## src/rtl/fetch_buffer.sv

```systemverilog
// Instruction fetch front end: one-outstanding word fetch into a PC-tagged
// FIFO that feeds decode through valid/ready, flushed by redirect.
module fetch_buffer #(
    parameter int          DEPTH    = 4,
    parameter logic [31:0] RESET_PC = 32'h0000_0000
) (
    input  logic                   clock,
    input  logic                   reset,
    output logic                   mem_req,
    output logic [31:0]            mem_addr,
    input  logic                   mem_ack,
    input  logic [31:0]            mem_rdata,
    input  logic                   redirect,
    input  logic [31:0]            redirect_pc,
    output logic                   inst_valid,
    input  logic                   inst_ready,
    output logic [31:0]            inst_out,
    output logic [31:0]            inst_pc,
    output logic [$clog2(DEPTH):0] count
);
    localparam int AW = $clog2(DEPTH);
    localparam int CW = AW + 1;
    localparam logic [CW-1:0] FULL = CW'(DEPTH);

    typedef enum logic [1:0] {
        IDLE,
        REQ,
        DRAIN
    } state_e;

    state_e        state_q, state_d;
    logic [31:0]   fetch_pc_q, fetch_pc_d;
    logic [31:0]   addr_q, addr_d;
    logic [31:0]   out_q, out_d;
    logic [31:0]   pc_q, pc_d;
    logic [CW-1:0] count_q, count_d;
    logic [AW-1:0] rd_ptr_q, rd_ptr_d;
    logic [AW-1:0] wr_ptr_q, wr_ptr_d;
    logic [63:0]   buf_q [DEPTH];
    logic          push;
    logic          pop;
    logic [31:0]   redir_pc;

    assign mem_req    = (state_q != IDLE);
    assign mem_addr   = addr_q;
    assign inst_valid = (count_q != '0);
    assign inst_out   = out_q;
    assign inst_pc    = pc_q;
    assign count      = count_q;

    always_comb begin
        redir_pc   = redirect_pc & ~32'd3;
        pop        = inst_valid && inst_ready && !redirect;
        push       = (state_q == REQ) && mem_ack && !redirect;
        fetch_pc_d = fetch_pc_q;
        state_d    = state_q;
        rd_ptr_d   = rd_ptr_q;
        wr_ptr_d   = wr_ptr_q;
        count_d    = count_q;
        out_d      = out_q;
        pc_d       = pc_q;

        if (redirect) begin
            rd_ptr_d   = '0;
            wr_ptr_d   = '0;
            count_d    = '0;
            fetch_pc_d = redir_pc;
        end else begin
            if (pop) begin
                rd_ptr_d = rd_ptr_q + AW'(1);
            end
            if (push) begin
                wr_ptr_d   = wr_ptr_q + AW'(1);
                fetch_pc_d = addr_q + 32'd4;
            end
            count_d = count_q + CW'(push) - CW'(pop);
            // An empty-after-pop FIFO takes its new head straight from the push.
            if (push && count_q == CW'(pop)) begin
                out_d = mem_rdata;
                pc_d  = addr_q;
            end else if (count_d != '0) begin
                {out_d, pc_d} = buf_q[rd_ptr_d];
            end
        end

        unique case (state_q)
            IDLE: begin
                if (count_d < FULL) begin
                    state_d = REQ;
                end
            end
            REQ: begin
                if (mem_ack) begin
                    state_d = (count_d < FULL) ? REQ : IDLE;
                end else if (redirect) begin
                    state_d = DRAIN;
                end
            end
            DRAIN: begin
                if (mem_ack) begin
                    state_d = REQ;
                end
            end
            default: state_d = IDLE;
        endcase

        // The stale request keeps its address until memory answers it.
        addr_d = (state_d == DRAIN) ? addr_q : fetch_pc_d;
    end

    always_ff @(posedge clock or posedge reset) begin
        if (reset) begin
            state_q    <= IDLE;
            fetch_pc_q <= RESET_PC;
            addr_q     <= RESET_PC;
            out_q      <= '0;
            pc_q       <= '0;
            count_q    <= '0;
            rd_ptr_q   <= '0;
            wr_ptr_q   <= '0;
        end else begin
            state_q    <= state_d;
            fetch_pc_q <= fetch_pc_d;
            addr_q     <= addr_d;
            out_q      <= out_d;
            pc_q       <= pc_d;
            count_q    <= count_d;
            rd_ptr_q   <= rd_ptr_d;
            wr_ptr_q   <= wr_ptr_d;
        end
    end

    always_ff @(posedge clock) begin
        if (push) begin
            buf_q[wr_ptr_q] <= {mem_rdata, addr_q};
        end
    end

endmodule

```

## config.mk

```make
export PLATFORM = asap7
export DESIGN_NAME = fetch_buffer
export DESIGN_NICKNAME = d
export VERILOG_FILES = /design/src/rtl/fetch_buffer.sv
export SDC_FILE = /design/constraint.sdc
export NUM_CORES = 1
export LEC_CHECK = 0
export BUFFER_PORTS_ARGS = -buffer_cell BUFx2_ASAP7_75t_R
export CORE_MARGIN = 1
export CORE_UTILIZATION = 60
export CORNER = TC
export DETAILED_ROUTE_END_ITERATION = 6
export HOLD_SLACK_MARGIN = 15.0
export PLACE_DENSITY = 0.85
export SETUP_SLACK_MARGIN = 50.0
export SYNTH_ARGS = -nofsm -noshare
export SYNTH_HDL_FRONTEND = slang
export SYNTH_SLANG_ARGS = --single-unit
```

## constraint.sdc

```tcl
# times in ps, capacitances in fF
create_clock -name clock -period 630 [get_ports clock]
set_clock_uncertainty 5 [all_clocks]
set_input_delay 31.5 -clock clock [delete_from_list [all_inputs] [get_ports clock]]
set_output_delay 31.5 -clock clock [all_outputs]
set_load 1 [all_outputs]
```

## asap7_excerpts/config.mk

```make
# From asap7/config.mk (excerpt)
# A value set with ?= is a default, which the design's own settings replace.
export DONT_USE_CELLS          = *x1p*_ASAP7* *xp*_ASAP7*
export DONT_USE_CELLS          += SDF* ICG*
export IO_PLACER_H             ?= M4
export IO_PLACER_V             ?= M5
export MIN_ROUTING_LAYER       ?= M2
export MIN_CLK_ROUTING_LAYER   ?= M4
export MAX_ROUTING_LAYER       ?= M7
```

## asap7_excerpts/tech.lef

```lef
# From asap7/lef/asap7_tech_1x_201209.lef (excerpt)
LAYER M2
  TYPE ROUTING ;
  DIRECTION HORIZONTAL ;
  WIDTH 0.018 ;
  PITCH 0.045 0.036 ;
END M2
LAYER M3
  TYPE ROUTING ;
  DIRECTION VERTICAL ;
  PITCH 0.036 ;
  WIDTH 0.018 ;
END M3
LAYER M4
  TYPE ROUTING ;
  DIRECTION HORIZONTAL ;
  PITCH 0.048 ;
  WIDTH 0.024 ;
END M4
LAYER M5
  TYPE ROUTING ;
  DIRECTION VERTICAL ;
  PITCH 0.048 ;
  WIDTH 0.024 ;
END M5
LAYER M6
  TYPE ROUTING ;
  DIRECTION HORIZONTAL ;
  PITCH 0.064 ;
  WIDTH 0.032 ;
END M6
LAYER M7
  TYPE ROUTING ;
  DIRECTION VERTICAL ;
  PITCH 0.064 ;
  WIDTH 0.032 ;
  TYPE ROUTING ;
  DIRECTION VERTICAL ;
END M7
# From asap7/lef/asap7sc7p5t_28_R_1x_220121a.lef (excerpt)
SITE asap7sc7p5t
  CLASS CORE ;
  SIZE 0.054 BY 0.270 ;
END asap7sc7p5t
```

## asap7_excerpts/setRC.tcl

```tcl
# From asap7/setRC.tcl (excerpt)
# Resistance in kohm and capacitance in fF, per um of wire. Final timing uses extracted values instead.
set_layer_rc -layer M2 -resistance 4.62311E-02 -capacitance 1.84542E-01
set_layer_rc -layer M3 -resistance 3.63251E-02 -capacitance 1.53955E-01
set_layer_rc -layer M4 -resistance 2.03083E-02 -capacitance 1.89434E-01
set_layer_rc -layer M5 -resistance 1.93005E-02 -capacitance 1.71593E-01
set_layer_rc -layer M6 -resistance 1.18619E-02 -capacitance 1.76146E-01
set_layer_rc -layer M7 -resistance 1.25311E-02 -capacitance 1.47030E-01
set_wire_rc -signal -resistance 3.23151E-02 -capacitance 1.73323E-01
set_wire_rc -clock -resistance 5.13971E-02 -capacitance 1.44549E-01
```

## asap7_excerpts/cells.lib

```liberty
/* Parts of the Liberty data used for synthesis and timing (excerpt, values as in the source).
   Cells: for some kinds of gate, the type with the most total area after synthesis of the first
   run. It also covers part of the worst setup path after layout of the first run. Delay tables are
   given for some arcs of that path, cut to the rows and columns near its slews and loads. Where
   several tables fit an arc's edges, the slowest sets its delay; tables that set no delay on this
   path are left out. All files have the units and conditions of the first. Other cells, attributes
   and tables are omitted. */
/* asap7/lib/NLDM/asap7sc7p5t_AO_RVT_TT_nldm_211120.lib.gz */
library (asap7sc7p5t_AO_RVT_TT_nldm_211120) {
  delay_model : table_lookup;
  capacitive_load_unit (1,ff);
  leakage_power_unit : "1pW";
  time_unit : "1ps";
  voltage_unit : "1V";
  nom_temperature : 25;
  nom_voltage : 0.7;
  operating_conditions (PVT_0P7V_25C) {
    process : 1;
    temperature : 25;
    voltage : 0.7;
  }
  lu_table_template (delay_template_7x7_x1) {
    variable_1 : input_net_transition;
    variable_2 : total_output_net_capacitance;
  }
  cell (AOI21x1_ASAP7_75t_R) {
    area : 0.11664;
    leakage_power () {
      value : 126.959;
    }
    pin (Y) {
      direction : output;
      function : "(!A1 * !B) + (!A2 * !B)";
    }
    pin (A1) {
      direction : input;
      capacitance : 1.11252;
    }
    pin (A2) {
      direction : input;
      capacitance : 0.963289;
    }
    pin (B) {
      direction : input;
      capacitance : 1.13437;
    }
  }
  cell (AOI221x1_ASAP7_75t_R) {
    area : 0.20412;
    pin (Y) {
      direction : output;
      function : "(!A1 * !B1 * !C) + (!A1 * !B2 * !C) + (!A2 * !B1 * !C) + (!A2 * !B2 * !C)";
      timing () {
        related_pin : "A2";
        timing_sense : negative_unate;
        timing_type : combinational;
        when : "(A1 * !B1 * !B2 * !C)";
        cell_fall (delay_template_7x7_x1) {
          index_1 ("40, 80");
          index_2 ("0.72, 1.44");
          values ( \
            "23.2723, 28.0131", \
            "29.9169, 35.5549" \
          );
        }
      }
    }
    pin (A1) {
      direction : input;
      capacitance : 0.882277;
    }
    pin (A2) {
      direction : input;
      capacitance : 0.835462;
    }
    pin (B1) {
      direction : input;
      capacitance : 0.88196;
    }
    pin (B2) {
      direction : input;
      capacitance : 0.841105;
    }
    pin (C) {
      direction : input;
      capacitance : 0.869254;
    }
  }
}
/* asap7/lib/NLDM/asap7sc7p5t_INVBUF_RVT_TT_nldm_220122.lib.gz */
library (asap7sc7p5t_INVBUF_RVT_TT_nldm_211120) {
  lu_table_template (delay_template_7x7_x1) {
    variable_1 : input_net_transition;
    variable_2 : total_output_net_capacitance;
  }
  cell (BUFx6f_ASAP7_75t_R) {
    area : 0.1458;
    pin (Y) {
      direction : output;
      function : "A";
      timing () {
        related_pin : "A";
        timing_sense : positive_unate;
        timing_type : combinational;
        cell_rise (delay_template_7x7_x1) {
          index_1 ("80, 160, 320");
          index_2 ("23.04, 46.08");
          values ( \
            "46.4557, 61.9693", \
            "55.9021, 71.342", \
            "68.4044, 83.7605" \
          );
        }
      }
    }
    pin (A) {
      direction : input;
      capacitance : 1.20287;
    }
  }
}
/* asap7/lib/NLDM/asap7sc7p5t_OA_RVT_TT_nldm_211120.lib.gz */
library (asap7sc7p5t_OA_RVT_TT_nldm_211120) {
  cell (OA21x2_ASAP7_75t_R) {
    area : 0.10206;
    leakage_power () {
      value : 177.822;
    }
    pin (Y) {
      direction : output;
      function : "(A1 * B) + (A2 * B)";
    }
    pin (A1) {
      direction : input;
      capacitance : 0.554684;
    }
    pin (A2) {
      direction : input;
      capacitance : 0.584891;
    }
    pin (B) {
      direction : input;
      capacitance : 0.572654;
    }
  }
}
/* asap7/lib/NLDM/asap7sc7p5t_SEQ_RVT_TT_nldm_220123.lib */
library (asap7sc7p5t_SEQ_RVT_TT_nldm_220123) {
  cell (DFFHQNx1_ASAP7_75t_R) {
    area : 0.2916;
    leakage_power () {
      value : 229.737;
    }
    pin (QN) {
      direction : output;
      function : "IQN";
    }
    pin (CLK) {
      direction : input;
      capacitance : 0.474736;
    }
    pin (D) {
      direction : input;
      capacitance : 0.558822;
    }
    ff (IQN,IQNN) {
      clocked_on : "CLK";
      next_state : "!D";
    }
  }
}
/* asap7/lib/NLDM/asap7sc7p5t_SIMPLE_RVT_TT_nldm_211120.lib.gz */
library (asap7sc7p5t_SIMPLE_RVT_TT_nldm_211120) {
  lu_table_template (delay_template_7x7_x1) {
    variable_1 : input_net_transition;
    variable_2 : total_output_net_capacitance;
  }
  cell (AND3x1_ASAP7_75t_R) {
    area : 0.08748;
    pin (Y) {
      direction : output;
      function : "(A * B * C)";
      timing () {
        related_pin : "C";
        timing_sense : positive_unate;
        timing_type : combinational;
        cell_rise (delay_template_7x7_x1) {
          index_1 ("10, 20");
          index_2 ("1.44, 2.88, 5.76");
          values ( \
            "28.0267, 34.4878, 46.3021", \
            "29.7683, 36.2138, 48.0218" \
          );
        }
      }
    }
    pin (A) {
      direction : input;
      capacitance : 0.589755;
    }
    pin (B) {
      direction : input;
      capacitance : 0.553015;
    }
    pin (C) {
      direction : input;
      capacitance : 0.55229;
    }
  }
  cell (FAx1_ASAP7_75t_R) {
    area : 0.20412;
    pin (CON) {
      direction : output;
      function : "(!A * !B) + (!A * !CI) + (!B * !CI)";
      timing () {
        related_pin : "CI";
        timing_sense : negative_unate;
        timing_type : combinational;
        when : "(!A * B)";
        cell_rise (delay_template_7x7_x1) {
          index_1 ("10, 20, 40");
          index_2 ("0.72, 1.44");
          values ( \
            "20.0723, 25.8776", \
            "23.0903, 28.9828", \
            "29.4827, 35.5839" \
          );
        }
      }
    }
    pin (SN) {
      direction : output;
      function : "(A * B * !CI) + (A * !B * CI) + (!A * B * CI) + (!A * !B * !CI)";
    }
    pin (A) {
      direction : input;
      capacitance : 1.82696;
    }
    pin (B) {
      direction : input;
      capacitance : 1.99671;
    }
    pin (CI) {
      direction : input;
      capacitance : 1.49446;
    }
  }
  cell (NAND2x1_ASAP7_75t_R) {
    area : 0.08748;
    leakage_power () {
      value : 91.2355;
    }
    pin (Y) {
      direction : output;
      function : "(!A) + (!B)";
    }
    pin (A) {
      direction : input;
      capacitance : 0.990183;
    }
    pin (B) {
      direction : input;
      capacitance : 0.990331;
    }
  }
  cell (NOR2x1_ASAP7_75t_R) {
    area : 0.08748;
    leakage_power () {
      value : 82.0628;
    }
    pin (Y) {
      direction : output;
      function : "(!A * !B)";
    }
    pin (A) {
      direction : input;
      capacitance : 1.00136;
    }
    pin (B) {
      direction : input;
      capacitance : 1.01718;
    }
  }
  cell (OR2x2_ASAP7_75t_R) {
    area : 0.08748;
    pin (Y) {
      direction : output;
      function : "(A) + (B)";
      timing () {
        related_pin : "B";
        timing_sense : positive_unate;
        timing_type : combinational;
        cell_rise (delay_template_7x7_x1) {
          index_1 ("10, 20, 40");
          index_2 ("2.88, 5.76");
          values ( \
            "23.0386, 29.118", \
            "26.2979, 32.3602", \
            "31.9444, 38.0688" \
          );
        }
      }
    }
    pin (A) {
      direction : input;
      capacitance : 0.506717;
    }
    pin (B) {
      direction : input;
      capacitance : 0.520764;
    }
  }
  cell (XNOR2x2_ASAP7_75t_R) {
    area : 0.16038;
    pin (Y) {
      direction : output;
      function : "(A * B) + (!A * !B)";
      timing () {
        related_pin : "B";
        timing_sense : negative_unate;
        timing_type : combinational;
        when : "!A";
        cell_fall (delay_template_7x7_x1) {
          index_1 ("40, 80, 160");
          index_2 ("1.44, 2.88");
          values ( \
            "42.1618, 45.8018", \
            "47.7911, 51.4048", \
            "55.7011, 59.3283" \
          );
        }
      }
    }
    pin (A) {
      direction : input;
      capacitance : 0.972655;
    }
    pin (B) {
      direction : input;
      capacitance : 0.940348;
    }
  }
}
```

Word level (Yosys, flattened, before mapping)
Memories as Yosys holds them, arrays and structs flattened.
Index checks and enable logic that the tools add are counted.
- memories kept: 1
- bits in writable memories: 256
- input bits: 69
- bits in latches: 0
- output and inout port bits: 101
- bits in registers: 137
- bits in read-only memories: 0
- memories (name ; depth ; width ; rd ports ; clocked after memory_dff ; wr ports ; RTL line ; RTL):
    buf_q ; 4 ; 64 ; 1 ; 0 ; 1 ; 39 ; logic [63:0] buf_q [DEPTH];
- multiplexer cells: 20
- reduce and logical (&&, ||, !) cells: 13
- divide/modulo/power cells: 0
- magnitude comparators: 1
- shift operators: 0
- multipliers: 0
- $add $sub $neg: 5
- bitwise gates (word level): 1
- eq/ne operators: 4
- operators with widths (operator ; number):
    32-bit 2-to-1 mux ; 6
    32-bit by 3-bit adder with 32-bit output (second input constant) ; 1
    2-bit 2-to-1 mux ; 9
    2-bit case mux with 3 select lines ; 1
    2-bit nonzero test ; 3
    3-bit nonzero test ; 2
    1-bit logical AND ; 5
    2-bit by 1-bit adder with 2-bit output (second input constant) ; 2
    2-bit == test (second input constant) ; 2
    3-bit by 1-bit adder with 3-bit output ; 1
    3-bit by 1-bit == test with 1-bit output ; 1
    3-bit less-than comparator (second input constant) ; 1
    1-bit 2-to-1 mux ; 3
    3-bit 2-to-1 mux ; 1
    3-bit by 1-bit subtractor with 3-bit output ; 1
    2-bit by 1-bit == test with 1-bit output (second input constant) ; 1
    2-bit zero test ; 1
    2-bit AND reduction ; 1
    1-bit zero test ; 1
    1-bit NOT ; 1

Depth between registers and ports, before layout
Gate-level depths: netlist of the first run.
- depth after elaboration: 11
- gate-level depth with buffers: 15
- depth with buffers taken out: 10

Worst setup path before layout of the first run
No wires, ideal clock.
- path kind: flip-flop to flip-flop
- start point: reg state_q[1]
- end point: reg out_q[10], in the netlist inst_out[10]
- arrival time: 449.7 ps
- slack: 146.9 ps
- setup time: 28.4 ps
- path buffers: 4
- cell stages (with the launch flop): 15
- cell sequence: DFFASRHQNx1 AND2x2 AND2x4 BUFx2 BUFx2 NAND2x1 AOI21x1 FAx1 XNOR2x2 XNOR2x2 AND3x1 AOI211x1 BUFx3 BUFx3 AOI221x1
- longest elaborated chain between the ends: 8
- elaborated cells on any way between the ends: 10
- classes of those cells: add/sub: 2; eq/ne: 1; mux: 1; reduce/logical: 6
- RTL lines (element ; RTL line ; RTL):
    start: declaration ; 31 ; state_e state_q, state_d;
    start signal: assignment ; 122 ; state_q <= state_d;
    2-bit by 1-bit == test with 1-bit output (*) ; 54 ; push = (state_q == REQ) && mem_ack && !redirect;
    1-bit logical AND (*) (2 in a row) ; 54 ;
    3-bit by 1-bit adder with 3-bit output ; 76 ; count_d = count_q + CW'(push) - CW'(pop);
    3-bit by 1-bit subtractor with 3-bit output ; 76 ;
    3-bit nonzero test ; 81 ; end else if (count_d != '0) begin
    2-bit nonzero test (no source line) ; -- ;
    2-bit AND reduction (no source line) ; -- ;
    end signal: assignment ; 125 ; out_q <= out_d;
    end: declaration ; 34 ; logic [31:0] out_q, out_d;
Every way passes the cells marked *; elsewhere a longest branch is shown, timed or not.
A chain may end at the register's enable or synchronous reset.

Final worst setup path of the first run
- start point: reg state_q[0]
- end point: reg out_q[10], in the netlist inst_out[10]
Same word-level chain as after synthesis.

The excerpt's cells in the synthesized netlist of the first run
- instances and area (library cell ; number ; total area (µm²)):
    DFFHQNx1 ; 256 ; 74.650
    OA21x2 ; 273 ; 27.862
    NOR2x1 ; 184 ; 16.096
    AOI21x1 ; 133 ; 15.513
    NAND2x1 ; 155 ; 13.559
    AOI221x1 ; 64 ; 13.064
    XNOR2x2 ; 17 ; 2.726
    AND3x1 ; 12 ; 1.050
    OR2x2 ; 11 ; 0.962
    BUFx6f ; 2 ; 0.292
    FAx1 ; 1 ; 0.204
    other types (25) ; 800 ; 111.697
    all cells ; 1908 ; 277.676

Worst setup path after layout of the first run, arc by arc
With extracted wires. A load is pins plus wire; the timer also models wire resistance, so a delay can differ from the table's value at that load.
- path kind: flip-flop to flip-flop
- clock arrival at the launching flip-flop: 91.5 ps
- arc by arc (library cell ; arc ; transitions ; input wire delay (ps) ; input transition (ps) ; fanout ; load (fF) ; arc delay (ps)):
    DFFASRHQNx1 ; CLK -> QN ; rise -> fall ; 0.0 ; 16.9 ; 7 ; 6.22 ; 86.1
    NOR2x1 ; A -> Y ; fall -> rise ; 0.9 ; 61.3 ; 4 ; 4.26 ; 37.2
    AND2x4 ; A -> Y ; rise -> rise ; 0.1 ; 61.1 ; 6 ; 5.75 ; 32.5
    OR2x2 ; B -> Y ; rise -> rise ; 0.6 ; 19.2 ; 2 ; 3.17 ; 26.6
    AOI21x1 ; A1 -> Y ; rise -> fall ; 0.2 ; 18.6 ; 1 ; 1.55 ; 14.7
    FAx1 ; CI -> CON ; fall -> rise ; 0.1 ; 19.7 ; 1 ; 1.10 ; 26.1
    XNOR2x2 ; B -> Y ; rise -> fall ; 0.1 ; 45.6 ; 1 ; 0.94 ; 41.7
    XNOR2x2 ; B -> Y ; fall -> rise ; 0.1 ; 10.9 ; 3 ; 2.49 ; 32.3
    AND3x1 ; C -> Y ; rise -> rise ; 0.2 ; 17.2 ; 2 ; 1.71 ; 30.4
    AO21x2 ; A2 -> Y ; rise -> rise ; 0.1 ; 22.6 ; 22 ; 25.85 ; 71.1
    BUFx6f ; A -> Y ; rise -> rise ; 6.4 ; 129.3 ; 26 ; 30.34 ; 52.7
    AOI221x1 ; A2 -> Y ; rise -> fall ; 9.5 ; 62.1 ; 1 ; 0.72 ; 26.9
    BUFx2 ; A -> Y ; fall -> fall ; 0.1 ; 41.1 ; 1 ; 0.60 ; 28.7
- arrival time: 616.9 ps
- required time: 708.1 ps
- slack: 91.1 ps

==> results.md, run 1 <==
* Nets at ~2400
* Syn avg cell area at about 0.15 µm²
* Ys async rst share at around a third
* Clock Latency Late Sink at around 94 ps
* Post-Syn Area at between 200 and 300 µm²
* Layout area overhead at 15.59%
* Area contributors post-synth: DFFHQNx1 27%, DFFASRHQNx1 19%, OA21x2 10%
* IO Port Bufs at approximately 170
* Rows at slightly below 80
* Worst hold path cell count at 5
* RSZ-0062 raised after global routing: false
* Period Utilization, post-route at between 80% and 90%
* CTS tree: built
* Critical R2R Capture: inst_out[10]$_DFFE_PP0P_
* Reg2reg start: state_q[0]$_DFF_PP0_
* CP Launch Type: flip-flop
* Rel. slew slack at 29.92%
* Cell breakdown of the critical path: NOR2x1 > AND2x4 > OR2x2 > AOI21x1 > FAx1 > XNOR2x2 > XNOR2x2 > AND3x1 > AO21x2 > BUFx6f > AOI221x1 > BUFx2
* Vias per cell at 7.695
* Gr usage total at between 10% and 20%
* Core region area at about 460 µm²
* Vias at between 15000 and 20000
* Synth top cells by count: 273 x OA21x2, 256 x DFFHQNx1, 184 x NOR2x1
* R2R depth at 12
* Static Leak at about 240 nW
* CP endpoint kind: flip-flop
* Die Width at 23.51 µm
* Gr ovfl total at 0
* First-pass GRT wire length at roughly 9.6 mm
* Hold Startpoint: mem_rdata[15]
* Kind of critical path: flip-flop to flip-flop
* Hold Path Sink: buf_q[2][47]$_DFFE_PP_
* Count leader, synth: OA21x2
* Fin crit period at around 540 ps
* Synth Register Bits at between 300 and 400
* DRC at 0
* CP arrival at just over 600 ps
* Fraction of layout cells with a size suffix above 1 at between 30% and 40%
* Max frequency at about 1900 MHz
* Final-report max-slew violation count at 0
* DRT iter0 DRCs at roughly 460
* Avg WL per Cell at about 2.4 µm
* DP HPWL at ~3.6 mm
* Final Hold Viols at 0
* Largest net degree at the start of global routing at 129
* Die Ht at about 24 µm
* VDD IR max at between 6 and 7 mV
* # setup viols final at 0
* Worst-path fanout max at 26
* Synth Flop Type: DFFHQNx1
* N_diodes at 0
* Sum of negative setup slack at 0 ps
* Critical path required time at about 710 ps
* Cells after Synth at about 1900
* Max Buffers Root-to-Sink at 3
* R2r setup slk at about 91 ps
* Worst path slowest cell: DFFASRHQNx1
* Sequential fraction of the synthesis area at 45.59%
* YS warnings at 1
* Total of max-cap violations at 0
* Overall power at roughly 3.5 mW
* Sink Count at ~390
* IO Count at 170
* Clock-pin slew on the worst setup and hold paths at ~17 ps
* CTS root buffer: BUFx8
* Total die area at 552.8 µm²
* Num CTS Buffers at 21
* Worst path max stage delay at roughly 86 ps
* DRT Pass-1 Iters at 4
* Area leader, netlist: DFFHQNx1
* H-tree levels at 1
* Vias in the first global route at between 15000 and 20000
* Starting density of the core at between 60% and 70%
* Class of the worst hold path: input port to flip-flop
* Status: complete, no violations
* Final wirelength at about 6.0 mm
* Worst Max-Slew Pin Slew at 224.3 ps
* RePlAce Congestion at around 0.54
* PwrDens at between 10000 and 15000 mW/mm²
* Critical path's most frequent cell: XNOR2x2
* Final ANT Viol Nets at 0
* Yosys cell types at 36
* Post-synth top area share at 26.88%
-- metrics by stage --
step                      hold slack, ps  setup WS (ps)  utilization [%]  cells  area, µm²
after floorplan                    34.35          146.9                -   2044      283.6
after global placement             53.04          95.64            63.54   2224      290.6
after detailed placement           53.46          89.94            63.54   2224      290.6
after CTS                          15.29          95.97            70.18   2546      320.9
after global routing               16.42          74.13            70.19   2547      321.0
final                              17.97          91.13            70.19   2547      321.0
-- state kept, by name, indices dropped and copies added, names as in the netlist --
register    cells
mem_addr       32
inst_out       32
count           3
buf_q         256
inst_pc        32
wr_ptr_q        2
rd_ptr_q        2
fetch_pc_q     32
state_q         2
-- kinds of logic after synthesis --
family | after synthesis | synth area share [%]
fa+ha+maj | 1 | 0.07351
buf+inv | 297 | 6.642
flops | 393 | 45.59
simple gates | 445 | 14.18
xor+xnor | 24 | 1.412
other cells | 1 | 0.01575
compound gates | 747 | 32.09
-- cell usage in the layout (no fill, tap or decap), types with 2 or more instances in the layout --
cell and n:
AND2x2 47, AND3x1 12, AO21x1 155, AO221x1 18, AO22x1 17, AO32x1 2, AOI211x1 69, AOI21x1 133
AOI221x1 64, BUFx16f 18, BUFx2 451, BUFx24 3, BUFx3 17, BUFx4f 2, BUFx6f 11, BUFx8 10
DFFASRHQNx1 137, DFFHQNx1 256, INVx1 122, INVx3 4, NAND2x1 155, NOR2x1 184, OA211x2 3, OA21x2 273
OAI21x1 11, OR2x2 11, OR3x1 18, OR4x1 10, OR5x1 2, TIEHIx1 137, XNOR2x1 5, XNOR2x2 17
XOR2x2 2
-- report_power, final --
group / switching, mW / leakage [nW] / internal, mW
clock: 0.258 / 14.6 / 0.308
combinational: 0.719 / 148 / 0.750
sequential: 0.256 / 81.7 / 1.26
total: 1.23 / 244 / 2.32
-- cell type report --
| class | instances | area [µm²] |
|---|---|---|
| repair buffers | 480 | 36.14 |
| tie cells | 137 | 5.992 |
| clock buffers | 33 | 9.098 |
| multi-input cells | 1217 | 132.6 |
| inverters | 124 | 5.482 |
| flip-flops and latches | 393 | 126.6 |
| fillers | 2179 | 136.3 |
| well taps | 158 | 4.607 |
| clock inverters | 5 | 0.4374 |
-- critical path, delay by kind of cell (launching register included) --
kind / cells / cell delay [ps]
AND/OR/NAND/NOR: 4 / 127
adder cells (fa/ha/maj): 1 / 26
AO/OA/AOI/OAI: 3 / 113
flip-flops: 1 / 86
XOR/XNOR: 2 / 74
buffers and inverters: 2 / 81
-- worst max-delay path by stage --
stage | startpoint | end | slack, ps | depth (start not counted)
3_3_place_gp | redirect | inst_pc[23]$_DFFE_PP0P_ | 96 | 12
3_5_place_dp | redirect | inst_pc[21]$_DFFE_PP0P_ | 90 | 12
4_1_cts | state_q[0]$_DFF_PP0_ | inst_out[10]$_DFFE_PP0P_ | 96 | 12
6_report | state_q[0]$_DFF_PP0_ | inst_out[10]$_DFFE_PP0P_ | 91 | 12
5_1_grt | state_q[0]$_DFF_PP0_ | inst_out[10]$_DFFE_PP0P_ | 74 | 12
2_1_floorplan | state_q[1]$_DFF_PP0_ | inst_out[10]$_DFFE_PP0P_ | 147 | 14
-- what timing repair did --
item                                   CTS  global route
setup buffers                            0             0
hold buffers                           284             1
endpoints found under the hold margin  295             4
-- layer usage --
layer  GRT usage [%]  wire [µm]  up-vias
M7                 0          0        -
M6                 0          0        0
M5             1.722        125        0
M4             2.106        629      122
M3             29.00       3199     1311
M2             29.81       2094    10880
M1                 -          -     7291
(Power assumes the default switching activity.)
==> run 2: changes to the inputs <==
Settings changed: ABC_AREA set to 1, PLACE_DENSITY 0.85 to 0.84.
==> run 2 against run 1 <==
Against the previous run: the run now ends with max-slew violations unresolved; critical path type unchanged; die area up 2.1%; first-iteration DRC count up 2.0%; global-route usage about the same; combinational power up 16%; wire length up 0.69%; register-to-register slack better by 10 ps; clock power down 5.3%; largest power group is now combinational logic; count of clock-buffer cells in the layout down 3; final cell count up 5.3%; synthesized cell count up 7.4%.
==> results.md, run 2 <==
* Post-Place Setup Slack at 107.6 ps (was 89.94 ps)
* Kind of critical path: flip-flop to flip-flop (unchanged)
* Gr usage total at 12.97% (was 12.95%)
* Total of max-cap violations at 0 (unchanged)
* Count leader, synth: NOR2x1 (was OA21x2)
* Syn avg cell area at 0.1386 µm² (was 0.1455 µm²)
* Period Utilization, post-route at 83.92% (was 85.54%)
* Max frequency at 1891 MHz (was 1856 MHz)
* H-tree levels at 1 (unchanged)
* Vias in the first global route at 18860 (was 18510)
* Post-Syn Area at 283.9 µm² (was 277.7 µm²)
* Wire length on M2 at 2.163 mm (was 2.094 mm)
* R2R depth at 9 (was 12)
* Layout area overhead at 14.36% (was 15.59%)
* Gr ovfl total at 0 (unchanged)
* Area of the multi-input gates at 135.3 µm² (was 132.6 µm²)
* Highest-count cells in the layout ignoring fill and taps: 434 x BUFx2, 353 x NOR2x1, 290 x AO21x1 (was 451 x BUFx2, 273 x OA21x2, 256 x DFFHQNx1)
* DRC at 0 (unchanged)
* Cells after Synth at 2049 (was 1908)
* IO Count at 170 (unchanged)
* Die Width at 23.75 µm (was 23.51 µm)
* Fin crit period at 528.7 ps (was 538.9 ps)
* Post-CTS setup repair buffer count at 0 (unchanged)
* Clock Latency Late Sink at 95 ps (was 94 ps)
* Synth top cells by count: 353 x NOR2x1, 290 x AO21x1, 256 x DFFHQNx1 (was 273 x OA21x2, 256 x DFFHQNx1, 184 x NOR2x1)
* Final wirelength at 6.091 mm (was 6.049 mm)
* Register area at 126.6 µm² (unchanged)
* Synth Flop Type: DFFHQNx1 (unchanged)
* Final-report max-slew violation count at 42 (was 0)
* IO Port Bufs at 167 (unchanged)
* CTS root buffer: BUFx8 (unchanged)
* Static Leak at 243.1 nW (was 244.4 nW)
* CTS tree: built (unchanged)
* Class of the worst hold path: input port to async pin (was input port to flip-flop)
* CP endpoint kind: flip-flop (unchanged)
* Core region area at 468.9 µm² (was 457.3 µm²)
* Area leader, netlist: DFFHQNx1 (unchanged)
* Largest net degree at the start of global routing at 130 (was 129)
* CP startpoint: count[1]$_DFF_PP0_ (was state_q[0]$_DFF_PP0_)
* Clock-pin slew on the worst setup and hold paths at 19 ps (was 17 ps)
* Status: finished, violations left (was complete, no violations)
* Rel. slew slack at -25.78% (was 29.92%)
* CP arrival at 592 ps (was 617 ps)
* Final ANT Viol Nets at 0 (unchanged)
* N_diodes at 0 (unchanged)
* R2r setup slk at 101 ps (was 91 ps)
* Die Ht at 23.75 µm (was 23.51 µm)
* Sequential fraction of the synthesis area at 44.58% (was 45.59%)
* YS warnings at 1 (unchanged)
* Max reg flops at 256 (unchanged)
* Placed Area at 296.5 µm² (was 290.6 µm²)
* Critical R2R Capture: inst_pc[1]$_DFFE_PP0P_ (was inst_out[10]$_DFFE_PP0P_)
* Vias at 20020 (was 19600)
* Routed wl M3 at 3.134 mm (was 3.199 mm)
* Post-cts sizing count at 0
* Final Hold Viols at 0 (unchanged)
* Fraction of layout cells with a size suffix above 1 at 30.32% (was 36.79%)
* DRT iter0 DRCs at 466 (was 457)
* Rows at 80 (was 79)
* Vias per cell at 7.462 (was 7.695)
* Sink Count at 393 (unchanged)
* PwrDens at 11490 mW/mm² (was 11060 mW/mm²)
* Post-synth top area share at 26.29% (was 26.88%)
* RePlAce Congestion at 0.5488 (was 0.5400)
* Worst-path fanout max at 129 (was 26)
* First-pass GRT wire length at 9.671 mm (was 9.558 mm)
* Most flops, register: buf_q (unchanged)
* Failing checks: max-slew violations
* Most common cell after layout, fill and taps aside: BUFx2 (unchanged)
* CTS Hold Buffers Added at 265 (was 284)
* Avg WL per Cell at 2.270 µm (was 2.375 µm)
* # setup viols final at 0 (unchanged)
* Total die area at 564.3 µm² (was 552.8 µm²)
* Synth Register Bits at 393 (unchanged)
* VDD IR max at 8.166 mV (was 6.329 mV)
* Starting density of the core at 60.56% (was 60.72%)
* DP HPWL at 3.540 mm (was 3.564 mm)
* Nets at 2579 (was 2444)
* M4 Wirelength at 666 µm (was 629 µm)
* Num CTS Buffers at 21 (unchanged)
* Area contributors post-synth: DFFHQNx1 26%, DFFASRHQNx1 18%, NOR2x1 11% (was DFFHQNx1 27%, DFFASRHQNx1 19%, OA21x2 10%)
* Max Buffers Root-to-Sink at 3 (unchanged)
* Final non-filler cell area at 324.7 µm² (was 321.0 µm²)
* Ys async rst share at 34.86% (unchanged)
* Fill count at 2219 (was 2179)
* Reg2reg start: count[1]$_DFF_PP0_ (was state_q[0]$_DFF_PP0_)
* RSZ-0062 raised after global routing: false (unchanged)
* Sum of negative setup slack at 0 ps (unchanged)
* Critical path required time at 693 ps (was 708 ps)
* Final worst setup slack at 101.3 ps (was 91.13 ps)
* DRT Pass-1 Iters at 4 (unchanged)
* CP Launch Type: flip-flop (unchanged)
* Worst Max-Slew Pin Slew at 402.5 ps (was 224.3 ps)
* Yosys cell types at 40 (was 36)
## run 2: changes by cell type after synthesis, moves of 59 or more
| cell | change |
|---|---|
| AOI221x1 | -62 |
| AOI211x1 | +59 |
| AND2x2 | +63 |
| NAND2x1 | -126 |
| NOR2x1 | +169 |
| OA21x2 | -143 |
| AO21x1 | +134 |
| INVx1 | +69 |
## run 2: through the flow
step / hold WS (ps) / std cells / utilization, % / power (mW)
6_report: 15.26 / 2683 / 69.25 / 3.732
5_1_grt: 15.59 / 2683 / 69.25 / 3.858
4_1_cts: 15.05 / 2683 / 69.25 / 3.730
3_5_place_dp: 51.06 / 2381 / 63.22 / 3.152
3_3_place_gp: 49.97 / 2381 / 63.22 / 3.116
2_1_floorplan: 33.28 / 2185 / - / 2.937
## run 2: cell type report
| class | instances | area share (%) |
|---|---|---|
| multi-input cells | 1299 | 41.67 |
| flip-flops and latches | 393 | 38.98 |
| repair buffers | 456 | 10.52 |
| inverters | 201 | 2.784 |
| clock buffers | 30 | 2.506 |
| tie cells | 137 | 1.845 |
| well taps | 160 | 1.437 |
| clock inverters | 7 | 0.2470 |
## run 2: critical path: stages (launching register included)
cell	delay [ps]
DFFASRHQNx1	79
AND2x2	36
AO21x2	33
NOR2x1	25
NOR2x2	22
BUFx10	48
AND2x2	77
AOI211x1	20
OAI21x1	17
AOI21x1	17
## run 2: worst max path at each step
stage          depth (start not counted)                  endpoint  slack [ps]
2_1_floorplan                         14  inst_out[21]$_DFFE_PP0P_         171
3_3_place_gp                          12   inst_out[4]$_DFFE_PP0P_         123
3_5_place_dp                          12   inst_pc[24]$_DFFE_PP0P_         108
4_1_cts                               12   inst_pc[24]$_DFFE_PP0P_         103
5_1_grt                               12   inst_out[6]$_DFFE_PP0P_          82
6_report                               9    inst_pc[1]$_DFFE_PP0P_         101
## run 2: per-layer routing
| layer | vias up | part of all wire [%] | GRT usage (%) |
|---|---|---|---|
| M7 | - | 0 | 0 |
| M6 | 0 | 0 | 0 |
| M5 | 0 | 2.1 | 1.868 |
| M4 | 136 | 11 | 2.159 |
| M3 | 1239 | 51 | 28.36 |
| M2 | 11110 | 36 | 30.60 |
| M1 | 7538 | - | - |
## run 2: logic make-up (layout without fill, tap and decap cells)
group / Yosys count / count (layout) / share of synthesized area [%]
buf+inv: 356 / 694 / 7.748
xor+xnor: 13 / 13 / 0.7394
simple gates: 541 / 541 / 17.08
compound gates: 744 / 744 / 29.76
other cells: 1 / 137 / 0.01540
flops: 393 / 393 / 44.58
fa+ha+maj: 1 / 1 / 0.07189
## run 2: power breakdown
group | leakage, nW | switching [mW] | internal, mW
Clock | 13.3 | 0.260 | 0.277
Sequential | 81.4 | 0.215 | 1.27
Combinational | 148 | 0.895 | 0.819
==> run 3: changes to the inputs <==
Settings changed: ABC_AREA 1 to 0, PLACE_DENSITY 0.84 to 0.85.
Clock period 630 ps to 490 ps, I/O delays scaled along.
==> run 3 against run 2 <==
Against the previous run: first-iteration DRC count is 14% lower; worst setup slack worse by 100 ps; fmax is 7.8% higher; sequential power is 31% higher; sequential share of layout area hardly changed; die area is 2.0% lower; worst hold slack worse by 0.78 ps; critical path type unchanged; critical endpoint is now inst_out[22]$_DFFE_PP0P_; non-clock buffer count is 50 higher; the run ends with max-slew violations, negative setup slack unresolved.
==> results.md, run 3 (synthesis gave the netlist of run 1 again) <==
* CP endpoint kind: flip-flop (unchanged)
* Final ANT Viol Nets at 0 (unchanged)
* Gr ovfl total at 0 (unchanged)
* Class of the worst hold path: input port to flip-flop (was input port to async pin)
* CP startpoint: count[2]$_DFF_PP0_ (was count[1]$_DFF_PP0_)
* PwrDens at 14180 mW/mm² (was 11490 mW/mm²)
* Reg2reg start: count[2]$_DFF_PP0_ (was count[1]$_DFF_PP0_)
* Max reg flops at 256 (unchanged)
* Failing checks: max-slew violations, negative setup slack (was max-slew violations)
* Clock power share at 14.4% (about the same)
* Period Utilization, post-route at 100.1% (was 83.92%)
* R2r setup slk at -0.6 ps (was 101 ps)
* Gr usage total at 13.12% (was 12.97%)
* Static Leak at 252.0 nW (was 243.1 nW)
* Hold Startpoint: redirect_pc[3]
* CP Launch Type: flip-flop (unchanged)
* DRC at 0 (unchanged)
* Final wirelength at 6.191 mm (was 6.091 mm)
* Logic pwr share at 43.4% (was 45.9%)
* Total of max-cap violations at 0 (unchanged)
* Grt M3 use at 28.59% (was 28.36%)
* Most flops, register: buf_q (unchanged)
* IO Count at 170 (unchanged)
* Final worst setup slack at -0.5581 ps (was 101.3 ps)
* Die Width at 23.51 µm (was 23.75 µm)
* Num CTS Buffers at 21 (unchanged)
* Largest net degree at the start of global routing at 129 (was 130)
* Final-report max-slew violation count at 70 (was 42)
* Overall power at 4.606 mW (was 3.732 mW)
* Final Hold Viols at 0 (unchanged)
* Core region area at 457.3 µm² (was 468.9 µm²)
* First-pass GRT wire length at 9.701 mm (was 9.671 mm)
* Rows at 79 (was 80)
* Worst path max stage delay at 82 ps (was 79 ps)
* Seq pwr share at 42.2% (was 39.7%)
* Die Ht at 23.51 µm (was 23.75 µm)
* Max frequency at 2038 MHz (was 1891 MHz)
* VDD IR max at 9.315 mV (was 8.166 mV)
* M2 Use GR at 31.04% (was 30.60%)
* Cell-internal power at 2.994 mW (was 2.362 mW)
* Rel. slew slack at -41.02% (was -25.78%)
* Status: finished, violations left (unchanged)
* Register area at 126.6 µm² (unchanged)
* Sum of negative setup slack at -0.5581 ps (was 0 ps)
* Worst path slowest cell: OA21x2 (was DFFASRHQNx1)
* DP HPWL at 3.563 mm (was 3.540 mm)
* RePlAce Congestion at 0.5416 (was 0.5488)
* Nets at 2470 (was 2579)
* Kind of critical path: flip-flop to flip-flop (unchanged)
* CP delay by family, top: compound AO/OA/AOI/OAI gates (was simple AND/OR/NAND/NOR gates)
* Busiest grt layer: M2 (unchanged)
* Clock Latency Late Sink at 97 ps (was 95 ps)
* Vias per cell at 7.702 (was 7.462)
* Starting density of the core at 60.72% (was 60.56%)
* # setup viols final at 1 (was 0)
* Psw at 1.612 mW (was 1.370 mW)
* GRT M4 Usage at 2.398% (was 2.159%)
* DRT iter0 DRCs at 400 (was 466)
* Worst-path fanout max at 128 (was 129)
* CTS tree: built (unchanged)
* Sw frac at 35.00% (was 36.71%)
* Area of the multi-input gates at 132.9 µm² (was 135.3 µm²)
* Post-Place Setup Slack at 41.74 ps (was 107.6 ps)
* Critical path required time at 551 ps (was 693 ps)
* Worst Max-Slew Pin Slew at 451.3 ps (was 402.5 ps)
* H-tree levels at 1 (unchanged)
* Avg WL per Cell at 2.406 µm (was 2.270 µm)
* Fill count at 1998 (was 2219)
* Layout area overhead at 16.95% (was 14.36%)
* Buf/Inv on CP at 2 (was 1)
* Vias in the first global route at 18610 (was 18860)
* RSZ-0062 raised after global routing: true (was false)
* Max Buffers Root-to-Sink at 3 (unchanged)
* DRT Pass-1 Iters at 5 (was 4)
* Most common cell after layout, fill and taps aside: BUFx2 (unchanged)
* Fraction of layout cells with a size suffix above 1 at 37.52% (was 30.32%)
* N_diodes at 0 (unchanged)
* Highest-count cells in the layout ignoring fill and taps: 459 x BUFx2, 273 x OA21x2, 256 x DFFHQNx1 (was 434 x BUFx2, 353 x NOR2x1, 290 x AO21x1)
* Total die area at 552.8 µm² (was 564.3 µm²)
* CTS root buffer: BUFx8 (unchanged)
* IO Port Bufs at 167 (unchanged)
* CP arrival at 552 ps (was 592 ps)
* Fin crit period at 490.6 ps (was 528.7 ps)
* Vias at 19820 (was 20020)
* Layout Utilization at 71.02% (was 69.25%)
* Fin Hold WS at 14.48 ps (was 15.26 ps)
* Cell breakdown of the critical path: AND3x4 > BUFx3 > OA31x2 > BUFx10 > OA21x2 > AOI211x1 > AOI21x1 > AOI221x1 (was AND2x2 > AO21x2 > NOR2x1 > NOR2x2 > BUFx10 > AND2x2 > AOI211x1 > OAI21x1 > AOI21x1)
* Clock-pin slew on the worst setup and hold paths at 19 ps (about the same)
* Sink Count at 393 (unchanged)
run 3: final timing paths:
check	end	cells past startpoint
min in group asynchronous	inst_pc[2]$_DFFE_PP0P_	6
max in group asynchronous	mem_addr[21]$_DFFE_PP0N_	7
worst max-delay path	inst_out[22]$_DFFE_PP0P_	8
worst max register to register	inst_out[22]$_DFFE_PP0P_	8
worst min-delay path	fetch_pc_q[3]$_DFF_PP0_	6
worst min register to register	wr_ptr_q[0]$_DFFE_PP0P_	1
run 3: power by group through the flow:
stage          Clock, mW  Combinational [mW]  Sequential, mW
3_3_place_gp           0                1.78            1.96
4_1_cts            0.665                1.92            1.94
6_report           0.665                2.00            1.94
5_1_grt            0.691                2.09            1.96
2_1_floorplan          0                1.59            1.92
3_5_place_dp           0                1.81            1.97
run 3: per-stage QoR:
stage | cells | area (µm²)
2_1_floorplan | 2044 | 285.0
5_1_grt | 2573 | 324.8
3_3_place_gp | 2232 | 293.0
6_report | 2573 | 324.8
3_5_place_dp | 2232 | 293.0
4_1_cts | 2565 | 323.2
run 3: repair_timing:
| item | CTS | global route |
|---|---|---|
| pin swaps | 1 | 8 |
| setup endpoints to repair | 55 | 64 |
| setup buffers | 4 | 3 |
| endpoints found under the hold margin | 308 | 0 |
| resized for setup | 1 | 6 |
| gates cloned | 1 | 5 |
| hold buffers | 290 | 0 |
run 3: worst register-to-register path, stage by stage, from the launching register on:
cell and delay, ps:
DFFASRHQNx1 64, AND3x4 36, BUFx3 19, OA31x2 27, BUFx10 32, OA21x2 223, AOI211x1 20, AOI21x1 16
AOI221x1 21
run 3: area by class of cell:
class	count	share of cell area, %
Tie cell	137	1.845
Inverter	124	1.688
Clock inverter	10	0.2694
Multi-Input combinational cell	1217	40.91
Tap cell	158	1.419
Clock buffer	28	2.299
Sequential cell	393	38.98
Timing Repair Buffer	506	12.59
run 3: routing by layer:
metal  share of wire (%)  routed length, µm
M7                     0                  0
M6                     0                  0
M5                   1.9                115
M4                    12                729
M3                    52               3191
M2                    35               2154
